File: src/rtl/uart_rx_pkg.sv
// rtl/uart_rx_pkg.sv - shared constants and types for the UART RX oversampling front end
package uart_rx_pkg;

  localparam int unsigned UART_PRESCALE_8  = 8;
  localparam int unsigned UART_PRESCALE_16 = 16;
  localparam int unsigned UART_PRESCALE_32 = 32;

  localparam int unsigned UART_MAX_FRAME_BITS = 11;

  // Sample window offsets relative to H = Prescale >> 1 (shared with deserializer/checkers)
  localparam int unsigned SMP_OPEN_OFS         = 1;  // first capture and Sample_Valid clear at H-1
  localparam int unsigned SMP_ISSUE_OFS        = 2;  // majority result registered at H+2
  localparam int unsigned SMP_SINGLE_ISSUE_OFS = 1;  // single-sample result registered at H+1
  localparam int unsigned SMP_CONSUME_OFS      = 3;  // downstream reads Sampled_Bit at H+3

  typedef enum logic {
    SMP_IDLE  = 1'b0,
    SMP_COUNT = 1'b1
  } smp_state_t;

endpackage

File: src/rtl/uart_rx_edge_sampler_majority3.sv
// rtl/uart_rx_edge_sampler_majority3.sv - three-input majority vote
module majority3 (
  input  logic a,
  input  logic b,
  input  logic c,
  output logic y
);

  assign y = (a & b) | (a & c) | (b & c);

endmodule

File: src/rtl/uart_rx_edge_sampler.sv
// rtl/uart_rx_edge_sampler.sv - UART RX oversampling edge/bit counter and mid-bit sampler
// UART_RX_MAJORITY_EN selects three-sample majority; otherwise a single sample at H.
module uart_rx_edge_sampler #(
  parameter int Prescale_Width = 6,
  parameter int Bit_Cnt_Width  = 4
) (
  input  logic                      clk,
  input  logic                      rst,
  input  logic                      RX_In,
  input  logic [Prescale_Width-1:0] Prescale,
  input  logic                      Enable,
  output logic [Prescale_Width-1:0] Edge_Cnt,
  output logic [Bit_Cnt_Width-1:0]  Bit_Cnt,
  output logic                      Bit_Tick,
  output logic                      Sampled_Bit,
  output logic                      Sample_Valid
);

  import uart_rx_pkg::*;

  smp_state_t                state_q;
  smp_state_t                state_d;
  logic                      count_en;
  logic [Prescale_Width-1:0] half;
  logic [Prescale_Width-1:0] last_edge;
  logic [Prescale_Width-1:0] open_pt;
  logic [Prescale_Width-1:0] mid_pt;
  logic [Prescale_Width-1:0] issue_pt;
  logic                      s1;
  logic                      vote;

  assign half      = Prescale >> 1;
  assign last_edge = Prescale - Prescale_Width'(1);
  assign open_pt   = half - Prescale_Width'(SMP_OPEN_OFS);
  assign mid_pt    = half;
`ifdef UART_RX_MAJORITY_EN
  logic                      s0;
  logic                      s2;
  logic [Prescale_Width-1:0] post_pt;
  assign post_pt   = half + Prescale_Width'(1);
  assign issue_pt  = half + Prescale_Width'(SMP_ISSUE_OFS);

  majority3 u_vote (
    .a (s0),
    .b (s1),
    .c (s2),
    .y (vote)
  );
`else
  assign issue_pt  = half + Prescale_Width'(SMP_SINGLE_ISSUE_OFS);

  majority3 u_vote (
    .a (s1),
    .b (s1),
    .c (s1),
    .y (vote)
  );
`endif

  // The first enabled edge only parks the counters at 0, so Edge_Cnt reads 0 then 1.
  always_comb begin
    state_d = SMP_IDLE;
    case (state_q)
      SMP_IDLE:  if (Enable) state_d = SMP_COUNT;
      SMP_COUNT: if (Enable) state_d = SMP_COUNT;
      default:   state_d = SMP_IDLE;
    endcase
  end

  always_ff @(posedge clk or posedge rst) begin
    if (rst) state_q <= SMP_IDLE;
    else     state_q <= state_d;
  end

  assign count_en = Enable && (state_q == SMP_COUNT);
  assign Bit_Tick = (state_q == SMP_COUNT) && (Edge_Cnt == last_edge);

  always_ff @(posedge clk or posedge rst) begin
    if (rst) begin
      Edge_Cnt     <= '0;
      Bit_Cnt      <= '0;
      Sample_Valid <= 1'b0;
      Sampled_Bit  <= 1'b1;
      s1           <= 1'b1;
`ifdef UART_RX_MAJORITY_EN
      s0           <= 1'b1;
      s2           <= 1'b1;
`endif
    end else if (!count_en) begin
      Edge_Cnt     <= '0;
      Bit_Cnt      <= '0;
      Sample_Valid <= 1'b0;
    end else begin
      if (Edge_Cnt == last_edge) begin
        Edge_Cnt <= '0;
        Bit_Cnt  <= Bit_Cnt + Bit_Cnt_Width'(1);
      end else begin
        Edge_Cnt <= Edge_Cnt + Prescale_Width'(1);
      end
      if (Edge_Cnt == open_pt) Sample_Valid <= 1'b0;
      if (Edge_Cnt == mid_pt)  s1 <= RX_In;
`ifdef UART_RX_MAJORITY_EN
      if (Edge_Cnt == open_pt) s0 <= RX_In;
      if (Edge_Cnt == post_pt) s2 <= RX_In;
`endif
      if (Edge_Cnt == issue_pt) begin
        Sampled_Bit  <= vote;
        Sample_Valid <= 1'b1;
      end
    end
  end

endmodule

File: config.mk
export PLATFORM = ihp-sg13g2
export DESIGN_NAME = uart_rx_edge_sampler
export DESIGN_NICKNAME = d
export VERILOG_FILES = /design/src/rtl/uart_rx_pkg.sv /design/src/rtl/uart_rx_edge_sampler_majority3.sv /design/src/rtl/uart_rx_edge_sampler.sv
export SDC_FILE = /design/constraint.sdc
export NUM_CORES = 1
export LEC_CHECK = 0
export CORE_UTILIZATION = 35
export CTS_CLUSTER_SIZE = 8
export DETAILED_ROUTE_END_ITERATION = 12
export DONT_BUFFER_PORTS = 1
export PLACE_DENSITY_LB_ADDON = 0.15
export SKIP_LAST_GASP = 1
export SLEW_MARGIN = 40
export SYNTH_ARGS = -nofsm -noshare
export SYNTH_HDL_FRONTEND = slang
export SYNTH_HIERARCHICAL = 1
export SYNTH_SLANG_ARGS = --single-unit
File: constraint.sdc
create_clock -name clk -period 2.1 [get_ports clk]
set_input_delay 0.315 -clock clk [delete_from_list [all_inputs] [get_ports clk]]
set_output_delay 0.315 -clock clk [all_outputs]
set_load 0.05 [all_outputs]
File: ihp-sg13g2_excerpts/config.mk
# Some lines of ihp-sg13g2/config.mk
# The design's config.mk overrides what is set with ?=.
export DONT_USE_CELLS += \
sg13g2_lgcp_1 \
sg13g2_sighold \
sg13g2_slgcp_1 \
sg13g2_dfrbp_2
export MIN_ROUTING_LAYER    ?= Metal2
export MAX_ROUTING_LAYER    ?= Metal5
File: ihp-sg13g2_excerpts/tech.lef
# Some lines of ihp-sg13g2/lef/sg13g2_tech.lef
LAYER Metal2
  TYPE ROUTING ;
  DIRECTION VERTICAL ;
  PITCH 0.48 ;
  WIDTH 0.20 ;
END Metal2
LAYER Metal3
  TYPE ROUTING ;
  DIRECTION HORIZONTAL ;
  PITCH 0.42 ;
  WIDTH 0.20 ;
END Metal3
LAYER Metal4
  TYPE ROUTING ;
  DIRECTION VERTICAL ;
  PITCH 0.48 ;
  WIDTH 0.20 ;
END Metal4
LAYER Metal5
  TYPE ROUTING ;
  DIRECTION HORIZONTAL ;
  PITCH 0.42 ;
  WIDTH 0.20 ;
END Metal5
# Some lines of ihp-sg13g2/lef/sg13g2_stdcell.lef
SITE CoreSite
  CLASS CORE ;
  SIZE 0.48 BY 3.78 ;
END CoreSite
File: ihp-sg13g2_excerpts/setRC.tcl
# Some lines of ihp-sg13g2/setRC.tcl
# Resistance in kohm and capacitance in pF, per um of wire. Final timing uses extracted values instead.
set_layer_rc -layer Metal2 -resistance 2.53519E-03 -capacitance 1.69121E-04
set_layer_rc -layer Metal3 -resistance 1.54329E-03 -capacitance 1.82832E-04
set_layer_rc -layer Metal4 -resistance 6.31424E-04 -capacitance 1.66454E-04
set_layer_rc -layer Metal5 -resistance 6.84051E-04 -capacitance 8.57431E-05
set_wire_rc -signal -resistance 2.07259E-03 -capacitance 1.73072E-04
set_wire_rc -clock -resistance 2.48603E-03 -capacitance 1.44812E-04
File: ihp-sg13g2_excerpts/cells.lib
/* An excerpt, not the whole library; the values are those that the flow read. It holds, for a
   selection of cell families, the type with the most instances after synthesis of the first run.
   Some cells of the worst setup path after synthesis of the first run are included. Delay tables
   are given for some arcs of that path. The other tables are samples, cut to their first index
   points. Other cells, attributes and tables are omitted. */
/* ihp-sg13g2/lib/sg13g2_stdcell_typ_1p20V_25C.lib */
library (sg13g2_stdcell_typ_1p20V_25C) {
  delay_model : table_lookup;
  capacitive_load_unit (1,pf);
  leakage_power_unit : "1pW";
  time_unit : "1ns";
  voltage_unit : "1V";
  nom_temperature : 25;
  nom_voltage : 1.2;
  operating_conditions (sg13g2_stdcell_typ_1p20V_25C) {
    process : 1;
    temperature : 25;
    voltage : 1.2;
  }
  power_lut_template (POWER_7x7ds1) {
    variable_1 : input_transition_time;
    variable_2 : total_output_net_capacitance;
  }
  lu_table_template (TIMING_DELAY_7x7ds1) {
    variable_1 : input_net_transition;
    variable_2 : total_output_net_capacitance;
  }
  power_lut_template (passive_POWER_7x1ds1) {
    variable_1 : input_transition_time;
  }
  cell (sg13g2_and2_1) {
    area : 9.072;
    pin (X) {
      direction : "output";
      function : "(A*B)";
      timing () {
        related_pin : "B";
        timing_sense : positive_unate;
        timing_type : combinational;
        cell_rise (TIMING_DELAY_7x7ds1) {
          index_1 ("0.0186, 0.0966, 0.174, 0.3294, 0.6408, 1.263, 2.5074");
          index_2 ("0.001, 0.0234, 0.039, 0.0648, 0.108, 0.18, 0.3");
          values ( \
            "0.0708644, 0.139707, 0.183297, 0.254913, 0.374553, 0.573992, 0.906072", \
            "0.101782, 0.171414, 0.21506, 0.286705, 0.406499, 0.60576, 0.938076", \
            "0.12286, 0.19369, 0.237393, 0.309169, 0.428788, 0.628273, 0.960245", \
            "0.153264, 0.226618, 0.270243, 0.341977, 0.461873, 0.661303, 0.993491", \
            "0.194895, 0.275986, 0.319144, 0.390797, 0.510158, 0.709518, 1.04161", \
            "0.249501, 0.343695, 0.388548, 0.460117, 0.57928, 0.778562, 1.11102", \
            "0.321032, 0.436225, 0.485923, 0.559083, 0.679413, 0.879465, 1.2122" \
          );
        }
      }
    }
    pin (A) {
      direction : "input";
      capacitance : 0.00254256;
    }
    pin (B) {
      direction : "input";
      capacitance : 0.00253612;
    }
  }
  cell (sg13g2_buf_16) {
    area : 45.36;
    pin (X) {
      direction : "output";
      function : "A";
      timing () {
        related_pin : "A";
        timing_sense : positive_unate;
        timing_type : combinational;
        cell_rise (TIMING_DELAY_7x7ds1) {
          index_1 ("0.0186, 0.0966, 0.174, 0.3294, 0.6408, 1.263, 2.5074");
          index_2 ("0.001, 0.3744, 0.624, 1.0368, 1.728, 2.88, 4.8");
          values ( \
            "0.0559696, 0.129942, 0.174003, 0.246122, 0.366899, 0.567565, 0.901839", \
            "0.09361, 0.168776, 0.212744, 0.284899, 0.405533, 0.606663, 0.940961", \
            "0.118026, 0.195208, 0.238981, 0.311206, 0.431669, 0.632459, 0.966917", \
            "0.153532, 0.234971, 0.278392, 0.350112, 0.470125, 0.670778, 1.00496", \
            "0.20233, 0.294003, 0.336776, 0.408536, 0.527923, 0.72739, 1.06152", \
            "0.267844, 0.375442, 0.419163, 0.490642, 0.60992, 0.808407, 1.14129", \
            "0.357741, 0.487835, 0.534002, 0.609052, 0.728364, 0.926306, 1.25873" \
          );
        }
      }
    }
    pin (A) {
      direction : "input";
      capacitance : 0.0170499;
    }
  }
  cell (sg13g2_dfrbpq_1) {
    area : 48.9888;
    cell_leakage_power : 510.516;
    pin (Q) {
      direction : "output";
      function : "IQ";
      timing () {
        related_pin : "CLK";
        timing_sense : non_unate;
        timing_type : rising_edge;
        cell_rise (TIMING_DELAY_7x7ds1) {
          index_1 ("0.0186, 0.0966, 0.174, 0.3294, 0.6408, 1.263, 2.5074");
          index_2 ("0.001, 0.0234, 0.039, 0.0648, 0.108, 0.18, 0.3");
          values ( \
            "0.156312, 0.221556, 0.264872, 0.336742, 0.456284, 0.655461, 0.98727", \
            "0.193883, 0.259702, 0.303134, 0.374646, 0.494267, 0.693571, 1.02603", \
            "0.219552, 0.28525, 0.328671, 0.400172, 0.519756, 0.718981, 1.05283", \
            "0.258003, 0.323679, 0.367198, 0.438686, 0.558207, 0.75734, 1.0894", \
            "0.313349, 0.378983, 0.422406, 0.494019, 0.613563, 0.812697, 1.14462", \
            "0.389671, 0.455303, 0.498808, 0.570266, 0.689911, 0.889149, 1.22102", \
            "0.492522, 0.55849, 0.601935, 0.673454, 0.793027, 0.992345, 1.32417" \
          );
        }
      }
    }
    pin (CLK) {
      direction : "input";
      capacitance : 0.00276968;
      internal_power () {
        rise_power (passive_POWER_7x1ds1) {
          index_1 ("0.0186, 0.0966");
          values ( \
            "0.0110468, 0.0106605" \
          );
        }
      }
    }
    pin (D) {
      direction : "input";
      capacitance : 0.00141962;
    }
    pin (RESET_B) {
      direction : "input";
      capacitance : 0.00508666;
    }
    ff (IQ,IQN) {
      clear : "RESET_B'";
      clocked_on : "CLK";
      next_state : "D";
    }
  }
  cell (sg13g2_nand3_1) {
    area : 9.072;
    cell_leakage_power : 87.1848;
    pin (Y) {
      direction : "output";
      function : "!(A*B*C)";
    }
    pin (A) {
      direction : "input";
      capacitance : 0.00287977;
    }
    pin (B) {
      direction : "input";
      capacitance : 0.00300949;
    }
    pin (C) {
      direction : "input";
      capacitance : 0.00297917;
    }
  }
  cell (sg13g2_nor2_1) {
    area : 7.2576;
    cell_leakage_power : 82.9235;
    pin (Y) {
      direction : "output";
      function : "!(A+B)";
    }
    pin (A) {
      direction : "input";
      capacitance : 0.00304068;
    }
    pin (B) {
      direction : "input";
      capacitance : 0.00291906;
    }
  }
  cell (sg13g2_xnor2_1) {
    area : 14.5152;
    cell_leakage_power : 194.767;
    pin (Y) {
      direction : "output";
      function : "!(A^B)";
      internal_power () {
        related_pin : "B";
        rise_power (POWER_7x7ds1) {
          index_1 ("0.0186, 0.0966, 0.174");
          index_2 ("0.001, 0.0234");
          values ( \
            "0.00795466, 0.0079216", \
            "0.00761747, 0.00777512", \
            "0.00762305, 0.00778906" \
          );
        }
      }
    }
    pin (A) {
      direction : "input";
      capacitance : 0.00562179;
    }
    pin (B) {
      direction : "input";
      capacitance : 0.00508831;
    }
  }
}
==> Cells and area after synthesis of the first run, for the excerpt's cell types <==
{ "synth_cells_by_type": {"columns": ["lib_cell", "count", "area_um2"], "rows": [
  ["dfrbpq_1", 14, 685.8],
  ["xnor2_1", 14, 203.2],
  ["nor2_1", 10, 72.6],
  ["nand3_1", 9, 81.6],
  ["and2_1", 4, 36.3],
  ["buf_16", 2, 90.7],
  ["types not in the excerpt (28)", 89, 1017.8],
  ["all cells", 142, 2188.1]
]} }

==> Cell delays on the worst setup path before layout of the first run <==
No wires, ideal clock.
{ "synth_path_start": {"path_kind": "register to output", "launch_clk_at_ns": 0.0000} }
{ "synth_arcs": {"columns": ["lib_cell", "arc", "edge_in_out", "in_slew_ns", "load_cap_pF", "arc_delay_ns", "t_out_ns"], "rows": [
  ["dfrbpq_1", "CLK->Q", "rise->rise", 0.0000, 0.0673, 0.3347, 0.3347],
  ["buf_16", "A->X", "rise->rise", 0.2792, 0.0394, 0.1503, 0.4850],
  ["nand2_2", "A->Y", "rise->fall", 0.0359, 0.0074, 0.0470, 0.5320],
  ["or3_1", "C->X", "fall->fall", 0.0630, 0.0028, 0.1349, 0.6669],
  ["a21o_1", "A2->X", "fall->fall", 0.0339, 0.0078, 0.1263, 0.7932],
  ["nor4_2", "D->Y", "fall->rise", 0.0419, 0.0220, 0.1967, 0.9900],
  ["and2_1", "B->X", "rise->rise", 0.2448, 0.0500, 0.2830, 1.2729]
]} }
{ "synth_path_end": {"arrival_ns": 1.2729, "t_required_ns": 1.7850, "path_slack_ns": 0.5121} }

==> metrics.csv, run 1 <==
stage;metric;value;unit
run_status;status;completed;
cts;cts hold-fix bufs;0;
cts;CTS tree;built;
cts;worst skew pair latency;0.17;ns
power;switching power;0.0947;mW
route;DR vias/cell;6.51;
critical_path;startpoint types;register;
timing;Setup TNS;0;ns
synthesis;top post-synthesis cells by area;dfrbpq_1 (31%), xnor2_1 (9.3%), xor2_1 (4.6%), buf_8 (4.3%), buf_16 (4.1%);
critical_path;r2r setup slk;0.71;ns
final_layout;share of post-route cells with drive strength above 1;10.4;%
floorplan;initial core utilization;36.8;%
critical_path;R2R depth;6;
critical_path;critical path type;register to primary output;
timing;Min Hold Slack;0.167;ns
floorplan;DIE HEIGHT;114;microns
timing;Rel. slew slack;85.2;%
synthesis;Seq cells post-synth;14;
floorplan;row count;20;
global_route;Overall Global Routing Usage;4.33;%
critical_path;CP max stage cell;and2_1;
critical_path;reg-to-reg endpoint;Sample_Valid;
timing;Setup-failing EPs final;0;
critical_path;Crit. path cell count;5;
critical_path;FF-to-FF Start;Edge_Cnt[4];
route;wirelength, routed;3930;microns
timing;Worst Max-Slew Pin Slew;0.372;ns
floorplan;TAP cells;0;
critical_path;worst-path fanout max;8;
power;part of the power in registers;69.1;%
min_path;hold wc startpoint;Enable;
global_route;GRT overflow;0;
final_layout;register area;686;sq um
synthesis;post-synthesis sequential area ratio;31.3;%
cts;H-tree Lvls;1;
route;Pre-antenna DRT Iters;4;
timing;clk_skew;0.00212;ns
critical_path;WP data required;1.78;ns
floorplan;core area;5950;sq um
route;DRT iter0 DRCs;23;
placed_design;HPWL after DPL;3220;microns
critical_path;Worst setup EP type;primary output;
synthesis;top cell type by total area after synthesis;dfrbpq_1;
timing;final hold vios;0;
final_layout;Layout Nets;156;
job;Max-Cap Viols;0;
power;Leak;247;nW
timing;fin. max-slew vios;0;
final_layout;fillers;396;
final_layout;footprint of the multi-input gates;1240;sq um
synthesis;Post-Syn Nets;152;
global_route;number of global-route vias before repair;907;
route;drc violations;0;
cts;root buffer cell;buf_4;
global_route;first-pass GRT wire length;6180;microns
synthesis;Mapped Area;2190;sq um
route;vias;938;
cts;PostCTS Resize Cnt;0;
power;peak supply drop;0.577;mV
timing;FMAX;581;MHz
floorplan;# IOs;23;
power;P_int;0.449;mW
min_path;HP Class;input port to register;
critical_path;CP Cell Sequence;nor2b_1, a221oi_1, a21o_1, nor4_2, and2_1;
power;switching share of power;17.4;%
timing;Tmin final;1.72;ns
synthesis;top cell type's share of synthesized area;31.3;%
power;Cell Pwr Density;263;nW/um^2
cts;CTS clock-pin slew for the worst setup and hold paths;0.05;ns
critical_path;Crit path largest cell delay;0.30;ns
floorplan;die width;114;microns
global_route;largest net degree at the start of global routing;16;
global_route;initial antenna violation count;0;
critical_path;CP Data Arrival Time;1.40;ns
cts;clk sink count;14;
power;clock share of power;18.7;%
placed_design;PortBufs;0;
placed_design;Final Wtd Congestion;0.481;
critical_path;critical path's top delay family;simple AND/OR/NAND/NOR gates;
timing;max-fanout violation count;0;
timing;Final period util;81.9;%
route;Routed wire per std cell;27.3;microns
final_layout;Synth-to-Final Area Change;-5.47;%
critical_path;Worst Setup EP;Bit_Tick;
cts;Post-CTS Setup Bufs;0;
timing;unrepaired setup endpoints after global routing;no;
route;DRT antenna net count;0;
synthesis;Yosys Warn Count;4;
final_layout;n_diodes;0;
critical_path;Critical Path Source;Edge_Cnt[0];
timing;worst setup margin;0.380;ns
power;Comb pwr share;12.2;%
placed_design;Post-Place Worst Slack;0.463;ns
cts;clock buffer count from CTS;3;
synthesis;post-synthesis cell type count;34;
final_layout;fin util;34.8;%
cts;worst-case clock buffer depth;2;
critical_path;CP Buf/Inv Count;0;
synthesis;Syn Inst Count;142;
synthesis;Mean Syn Cell Area;15.4;sq um
floorplan;die area;13000;sq um
-- metrics by stage --
stage          power, mW  cell area, sq um  std cells
6_report           0.544              2070        144
5_1_grt            0.566              2070        144
3_3_place_gp       0.447              2020        141
4_1_cts            0.549              2070        144
2_1_floorplan      0.455              2190        142
3_5_place_dp       0.447              2020        141
-- registers in the layout, summed over array words and instances (netlist names) --
signal / flops
state_q: 1
Sampled_Bit: 1
Bit_Cnt: 4
s1: 1
Sample_Valid: 1
Edge_Cnt: 6
-- kinds of logic (layout without fill, tap and decap cells) --
group	after synthesis	in the layout	synth area share, %
mux	2	2	1.66
buf+inv	16	18	11.9
flops	14	14	31.3
simple gates	69	69	31.4
compound gates	20	20	9.78
xor+xnor	21	21	13.9
-- area by class of cell --
type	instances	share of cell area, %
clock buffer	3	2.11
inverter	7	1.84
timing repair buffer	8	2.81
multi-input combinational	112	60.1
sequential	14	33.2
-- worst min path at each step --
stage,end,cells after the start,slack [ns]
final,state_q,0,0.17
after global routing,state_q,0,0.15
after CTS,state_q,0,0.16
after detailed placement,s1,2,0.30
after global placement,s1,2,0.29
after floorplan,s1,2,0.28
-- cells in the final DEF, fill, tap and decap left out, drive strengths merged --
cell,instances
nor2,16
dfrbpq,14
xnor2,14
buf,11
nand3,9
nor2b,8
a21oi,8
xor2,7
inv,7
nand2,6
nand2b,5
and2,4
o21ai,4
nor3,4
nor4,4
a21o,3
and3,3
nand3b,3
a22oi,3
or3,2
a221oi,2
nand4,2
mux2,2
or2,2
and4,1
-- cell usage after synthesis, drive strengths merged --
cell / instances
a21o: 3
a21oi: 8
a221oi: 2
a22oi: 3
and2: 4
and3: 3
and4: 1
buf: 9
dfrbpq: 14
inv: 7
mux2: 2
nand2: 6
nand2b: 5
nand3: 9
nand3b: 3
nand4: 2
nor2: 16
nor2b: 8
nor3: 4
nor4: 4
o21ai: 4
or2: 2
or3: 2
xnor2: 14
xor2: 7
-- layer usage --
layer,GRT usage (%),wire [microns],part of all wire [%],vias to the layer above
Metal1,-,-,-,494
Metal2,10.2,1890,48,428
Metal3,7.43,1950,50,16
Metal4,0,81,2.1,0
Metal5,0,0,0,-
-- power by group through the flow --
stage	combinational (mW)	clock [mW]	sequential [mW]
finish	0.0662	0.102	0.376
global route	0.0755	0.114	0.377
CTS	0.0669	0.106	0.376
detailed placement	0.0666	0	0.381
global placement	0.0663	0	0.381
floorplan	0.0736	0	0.382
Note: power is estimated with default switching activity, not from simulation.
==> run 2, diff against run 1 <==
==> constraint.sdc (replaced) <==
create_clock -name clk -period 1.6 [get_ports clk]
set_input_delay 0.24 -clock clk [delete_from_list [all_inputs] [get_ports clk]]
set_output_delay 0.24 -clock clk [all_outputs]
set_load 0.05 [all_outputs]
==> run 2 against run 1 <==
  * Die area did not move
  * Register-to-register slack got worse by 0.41 ns
  * Routed wire length rose by 3.9%
  * Global-route usage is 0.21 points higher
  * Combinational power grew 34%
  * Sequential cell count stayed put
  * Critical endpoint unchanged
  * Highest routed layer unchanged
==> metrics.csv, run 2 (synthesis gave the netlist of run 1 again) <==
stage;metric;value;unit;change
run_status;status;completed;;
route;DRT iter0 DRCs;44;;+91%
global_route;Overall Global Routing Usage;4.54;%;+0.21 points
floorplan;core area;5950;sq um;unchanged
global_route;first-pass GRT wire length;6490;microns;+5.0%
timing;final hold vios;0;;unchanged
final_layout;most frequent cells in the layout;dfrbpq_1 (14), xnor2_1 (14), nor2_1 (10), nand3_1 (9), buf_1 (9);;
critical_path;WP data required;1.36;ns;-0.42 ns
critical_path;reg-to-reg endpoint;Bit_Cnt[1];;
final_layout;Largest regs;Edge_Cnt: 6 flops, Bit_Cnt: 4 flops;;
floorplan;initial core utilization;36.8;%;unchanged
global_route;GRT overflow;0;;unchanged
timing;Min Hold Slack;0.0905;ns;-0.0762 ns
timing;Rel. slew slack;84.9;%;-0.28 points
cts;worst skew pair latency;0.17;ns;about the same
critical_path;Worst setup EP type;primary output;;
power;switching share of power;18.0;%;+0.60 points
final_layout;Synth-to-Final Area Change;-4.06;%;
min_path;Worst Hold End;state_q;;
power;switching power;0.130;mW;+37%
critical_path;CP Data Arrival Time;1.23;ns;-0.17 ns
cts;clock buffer count from CTS;3;;unchanged
placed_design;HPWL after DPL;3350;microns;+4.0%
power;Cell Pwr Density;343;nW/um^2;+30%
cts;CTS clock-pin slew for the worst setup and hold paths;0.05;ns;about the same
cts;PostCTS Resize Cnt;0;;unchanged
global_route;number of global-route vias before repair;957;;+5.5%
floorplan;DIE HEIGHT;114;microns;unchanged
route;DR vias/cell;6.33;;-2.8%
power;peak supply drop;0.918;mV;+59%
final_layout;max reg flops;6;;unchanged
route;wirelength, routed;4080;microns;+3.9%
power;Comb pwr share;12.3;%;about the same
route;Pre-antenna DRT Iters;4;;unchanged
critical_path;FF-to-FF Start;Edge_Cnt[0];;
timing;Setup-failing EPs final;0;;unchanged
route;vias;924;;-1.5%
cts;CTS tree;built;;
min_path;hold wc startpoint;Enable;;
final_layout;fin util;35.3;%;+0.52 points
global_route;initial antenna violation count;0;;unchanged
job;Max-Cap Viols;0;;unchanged
route;DRT antenna net count;0;;unchanged
final_layout;fillers;419;;+5.8%
final_layout;footprint of the multi-input gates;1240;sq um;unchanged
critical_path;worst-path fanout max;8;;unchanged
floorplan;TAP cells;0;;unchanged
min_path;Worst Hold Depth;0;;unchanged
cts;root buffer cell;buf_4;;
power;Leak;242;nW;-1.9%
final_layout;n_diodes;0;;unchanged
timing;fin. max-slew vios;0;;unchanged
timing;unrepaired setup endpoints after global routing;no;;
placed_design;Final Wtd Congestion;0.477;;-0.67%
final_layout;Largest Register;Edge_Cnt;;
critical_path;critical path type;register to primary output;;
power;P_int;0.590;mW;+31%
timing;Tmin final;1.47;ns;
cts;clk sink count;14;;unchanged
cts;worst-case clock buffer depth;2;;unchanged
timing;Worst Max-Slew Pin Slew;0.379;ns;+0.00690 ns
floorplan;# IOs;23;;unchanged
timing;max-fanout violation count;0;;unchanged
final_layout;register area;686;sq um;unchanged
timing;Setup TNS;0;ns;unchanged
min_path;HP Class;input port to register;;
cts;H-tree Lvls;1;;unchanged
power;Final Power;0.720;mW;+32%
power;clock share of power;19.4;%;+0.7 points
floorplan;die width;114;microns;unchanged
timing;Final period util;91.9;%;
floorplan;die area;13000;sq um;unchanged
critical_path;r2r setup slk;0.30;ns;-0.41 ns
critical_path;R2R depth;7;;+1
route;drc violations;0;;unchanged
cts;Post-CTS Setup Bufs;0;;unchanged
timing;clk_skew;0.00276;ns;+0.000648 ns
placed_design;PortBufs;0;;unchanged
final_layout;share of post-route cells with drive strength above 1;11.0;%;+0.54 points
critical_path;startpoint types;register;;
timing;FMAX;680;MHz;
route;Routed wire per std cell;28.0;microns;+2.5%
floorplan;row count;20;;unchanged
power;part of the power in registers;68.3;%;-0.8 points
final_layout;Layout Nets;158;;+1.3%
global_route;largest net degree at the start of global routing;16;;unchanged
cts;cts hold-fix bufs;0;;unchanged
-- run 2: cell types whose count changed in the layout (fill, tap and decap cells not counted), sizes merged --
| cell | before | now |
|---|---|---|
| buf | 11 | 13 |
-- run 2: critical path, stage by stage, from the launching register on --
cell,delay [ns]
dfrbpq_1,0.27
nor2b_1,0.14
a221oi_1,0.09
a21o_1,0.15
nor4_2,0.16
and2_1,0.15
buf_8,0.09
-- run 2: through the flow --
stage               setup WS (ns)  instances  area (sq um)
floorplan                  0.0871        142          2190
global placement            0.285        143          2060
detailed placement          0.241        143          2060
CTS                         0.116        146          2100
global route              0.00773        146          2100
finish                      0.129        146          2100
-- run 2: layout make-up --
| type | count | area share (%) |
|---|---|---|
| clock buffers | 3 | 2.07 |
| inverters | 7 | 1.82 |
| flip-flops and latches | 14 | 32.7 |
| repair buffers | 10 | 4.24 |
| multi-input cells | 112 | 59.2 |
-- run 2: metal layers --
| layer | global-route usage [%] | vias up | routed length [microns] |
|---|---|---|---|
| Metal5 | 0 | - | 0 |
| Metal4 | 0 | 0 | 67 |
| Metal3 | 7.74 | 12 | 1940 |
| Metal2 | 10.7 | 415 | 2080 |
| Metal1 | - | 497 | - |
-- run 2: how the worst max path moves through the flow --
stage | start | to | slack [ns] | cells after the start
2_1_floorplan | Edge_Cnt[1] | Bit_Tick | 0.09 | 6
3_3_place_gp | Prescale[3] | Bit_Tick | 0.29 | 6
3_5_place_dp | Prescale[3] | Bit_Cnt[1] | 0.24 | 7
4_1_cts | Edge_Cnt[0] | Bit_Tick | 0.12 | 6
5_1_grt | Edge_Cnt[0] | Bit_Tick | 0.008 | 6
6_report | Edge_Cnt[0] | Bit_Tick | 0.13 | 6
-- run 2: power groups by stage --
stage                     combinational (mW)  clock, mW  sequential (mW)
final                                 0.0889      0.140            0.492
after global routing                  0.0988      0.159            0.492
after CTS                             0.0896      0.146            0.492
after detailed placement              0.0894          0            0.499
after global placement                0.0890          0            0.498
after floorplan                       0.0965          0            0.501
==> run 3, diff against run 2 <==
--- a/config.mk
+++ b/config.mk
@@ -10,9 +10,9 @@
 export DETAILED_ROUTE_END_ITERATION = 12
 export DONT_BUFFER_PORTS = 1
 export PLACE_DENSITY_LB_ADDON = 0.15
+export REMOVE_ABC_BUFFERS = 1
 export SKIP_LAST_GASP = 1
 export SLEW_MARGIN = 40
 export SYNTH_ARGS = -nofsm -noshare
 export SYNTH_HDL_FRONTEND = slang
-export SYNTH_HIERARCHICAL = 1
 export SYNTH_SLANG_ARGS = --single-unit
==> run 3 against run 2 <==
  * Power down 3.0%
  * Global-route usage down 0.36 points
  * Final cell count down 8.2%
  * Combinational power down 19%
  * Sequential power about the same
  * Count of clock-buffer cells in the layout unchanged
  * First-iteration DRC count up 16%
  * Maximum frequency up 3.2%
  * Final area down 7.9%
  * Critical path depth down 1
  * Critical endpoint unchanged
  * Largest cell class unchanged
  * Largest power group unchanged
==> metrics.csv, run 3 <==
stage;metric;value;unit;change
cts;root buffer cell;buf_4;;
route;DRT antenna net count;0;;unchanged
floorplan;# IOs;23;;unchanged
floorplan;TAP cells;0;;unchanged
power;clock share of power;19.5;%;about the same
power;Cell Pwr Density;361;nW/um^2;+5.2%
route;wirelength, routed;3460;microns;-15%
timing;FMAX;702;MHz;+3.2%
final_layout;post-route insts no fill;134;;-8.2%
power;switching share of power;16.6;%;-1.4 points
job;Max-Cap Viols;0;;unchanged
synthesis;post-synthesis cell type count;27;;-21%
synthesis;list of most frequent post-synthesis cells;nor2_1 (15), dfrbpq_1 (14), xor2_1 (9);;
power;Comb pwr share;10.2;%;-2.1 points
power;Final Power;0.698;mW;-3.0%
cts;clk sink count;14;;unchanged
cts;worst-case clock buffer depth;2;;unchanged
synthesis;top cell type's share of synthesized area;35.9;%;+4.6 points
floorplan;row count;19;;-5.0%
power;switching power;0.116;mW;-11%
power;P_int;0.582;mW;-1.3%
critical_path;Worst setup EP type;primary output;;
critical_path;FF-to-FF Start;Edge_Cnt[5];;
power;peak supply drop;3.16;mV;+240%
route;Pre-antenna DRT Iters;4;;unchanged
timing;Rel. slew slack;87.8;%;+2.9 points
final_layout;share of post-route cells with drive strength above 1;3.73;%;-7.2 points
floorplan;die width;109;microns;-4.5%
critical_path;reg-to-reg endpoint;Edge_Cnt[2];;
cts;worst skew pair latency;0.17;ns;about the same
critical_path;Critical Path Source;Edge_Cnt[5];;
synthesis;most frequent cell after synthesis;nor2_1;;
placed_design;PortBufs;0;;unchanged
route;vias;885;;-4.2%
synthesis;Mean Syn Cell Area;14.8;sq um;-3.9%
final_layout;register area;686;sq um;unchanged
power;Leak;214;nW;-11%
power;part of the power in registers;70.3;%;+2.0 points
global_route;largest net degree at the start of global routing;19;;+3
global_route;number of global-route vias before repair;902;;-5.7%
final_layout;Largest Register;Edge_Cnt;;
timing;clk_skew;0.00112;ns;-0.00165 ns
global_route;Overall Global Routing Usage;4.18;%;-0.36 points
floorplan;DIE HEIGHT;109;microns;-4.5%
global_route;initial antenna violation count;0;;unchanged
floorplan;die area;11900;sq um;-8.9%
timing;Setup-failing EPs final;0;;unchanged
critical_path;r2r setup slk;0.28;ns;-0.02 ns
cts;CTS tree;built;;
critical_path;critical path type;register to primary output;;
critical_path;CP Data Arrival Time;1.18;ns;-0.05 ns
route;drc violations;0;;unchanged
synthesis;Post-synth top flop;dfrbpq_1;;
final_layout;footprint of the multi-input gates;1090;sq um;-13%
final_layout;Largest regs;Edge_Cnt: 6 flops, Bit_Cnt: 4 flops;;
timing;unrepaired setup endpoints after global routing;no;;
synthesis;top post-synthesis cells by area;dfrbpq_1 (36%), xor2_1 (6.8%), xnor2_1 (6.1%), nor2_1 (5.7%), mux2_1 (5.7%);;
synthesis;Mapped Area;1910;sq um;-13%
synthesis;post-synthesis sequential area ratio;35.9;%;+4.6 points
critical_path;startpoint types;register;;
floorplan;core area;5270;sq um;-11%
synthesis;Yosys Warn Count;1;;-3
floorplan;initial core utilization;36.2;%;-0.55 points
global_route;GRT overflow;0;;unchanged
route;DRT iter0 DRCs;51;;+16%
placed_design;HPWL after DPL;2730;microns;-19%
placed_design;Final Wtd Congestion;0.484;;+1.5%
final_layout;n_diodes;0;;unchanged
final_layout;max reg flops;6;;unchanged
synthesis;top cell type by total area after synthesis;dfrbpq_1;;
synthesis;Seq cells post-synth;14;;unchanged
cts;clock buffer count from CTS;3;;unchanged
placed_design;Placed Cells;129;;-9.8%
synthesis;Syn Inst Count;129;;-9.2%
timing;Final period util;89.0;%;-2.9 points
timing;Tmin final;1.42;ns;-0.0461 ns
final_layout;most common cell after layout, fill and taps aside;nor2_1;;
final_layout;fillers;349;;-17%
timing;max-fanout violation count;0;;unchanged
route;DR vias/cell;6.60;;+4.4%
critical_path;worst-path fanout max;6;;-2
run_status;status;completed;;
timing;final hold vios;0;;unchanged
cts;H-tree Lvls;1;;unchanged
final_layout;Layout Nets;146;;-7.6%
min_path;HP Class;input port to register;;
timing;fin. max-slew vios;0;;unchanged
route;Routed wire per std cell;25.8;microns;-7.7%
critical_path;R2R depth;6;;-1
critical_path;Worst Setup EP;Bit_Tick;;
global_route;first-pass GRT wire length;5700;microns;-12%
cts;CTS clock-pin slew for the worst setup and hold paths;0.05;ns;about the same
final_layout;Synth-to-Final Area Change;1.23;%;
final_layout;most frequent cells in the layout;nor2_1 (15), dfrbpq_1 (14), buf_1 (10), xor2_1 (9);;
critical_path;WP data required;1.36;ns;about the same
timing;Worst Max-Slew Pin Slew;0.305;ns;-0.0736 ns
==> run 3: cell types whose count changed in the layout (fill, tap and decap cells not counted), moves of 3 or more <==
cell	before	now
a21oi_1	7	2
and3_1	3	0
nand2b_1	5	1
mux2_1	2	6
nor2_1	10	15
xnor2_1	14	8
nor2_2	6	0
nor3_1	3	8
nand4_1	2	5
==> run 3: cell families (layout without fill, tap and decap cells) <==
group,Yosys count,count (layout),synth area share (%)
mux,6,6,5.70
buf+inv,15,20,7.60
simple gates,63,63,29.8
compound gates,14,14,8.07
flops,14,14,35.9
xor+xnor,17,17,12.9
==> run 3: cell type report <==
class	instances	share of cell area (%)
timing repair buffer	11	4.50
sequential	14	35.5
multi-input combinational	100	56.1
clock buffer	3	2.25
inverter	6	1.69
==> run 3: metrics by stage <==
step | utilization (%) | cell area [sq um] | TNS, ns | setup WS [ns] | hold slack [ns]
2_1_floorplan | - | 1800 | -0.108 | -0.108 | 0.272
3_3_place_gp | 35.5 | 1870 | 0 | 0.157 | 0.273
3_5_place_dp | 35.5 | 1870 | 0 | 0.124 | 0.273
4_1_cts | 36.3 | 1910 | 0 | 0.00290 | 0.0867
5_1_grt | 36.7 | 1930 | 0 | 0.0409 | 0.0778
6_report | 36.7 | 1930 | 0 | 0.175 | 0.0921
==> run 3: layer usage <==
metal / up-vias / track usage [%] / routed length [microns]
Metal1: 462 / - / -
Metal2: 411 / 10.1 / 1790
Metal3: 12 / 6.98 / 1620
Metal4: 0 / 0 / 51
Metal5: - / 0 / 0
==> run 3: how the worst min path moves through the flow <==
stage | end | slack, ns | cells past startpoint | from
3_3_place_gp | state_q | 0.27 | 0 | Enable
2_1_floorplan | state_q | 0.27 | 0 | Enable
3_5_place_dp | state_q | 0.27 | 0 | Enable
4_1_cts | state_q | 0.09 | 0 | Enable
6_report | state_q | 0.09 | 0 | Enable
5_1_grt | state_q | 0.08 | 0 | Enable
==> run 3: power by group through the flow <==
stage	Sequential, mW	Combinational, mW	Clock [mW]
2_1_floorplan	0.501	0.0514	0
3_3_place_gp	0.497	0.0695	0
3_5_place_dp	0.497	0.0699	0
4_1_cts	0.490	0.0702	0.142
5_1_grt	0.491	0.0800	0.152
6_report	0.491	0.0716	0.136
==> run 3: critical path, cell delays in order (launching register included) <==
cell	delay, ns
dfrbpq_1	0.25
xor2_1	0.17
or3_1	0.11
nand4_1	0.17
nor3_1	0.14
buf_4	0.17
==> run 3: timing repair <==
| action | in CTS | in global routing |
|---|---|---|
| gates resized for setup | 0 | 1 |
| setup buffers | 0 | 2 |
| hold buffers | 0 | 0 |
| endpoints found under the setup margin | 0 | 1 |
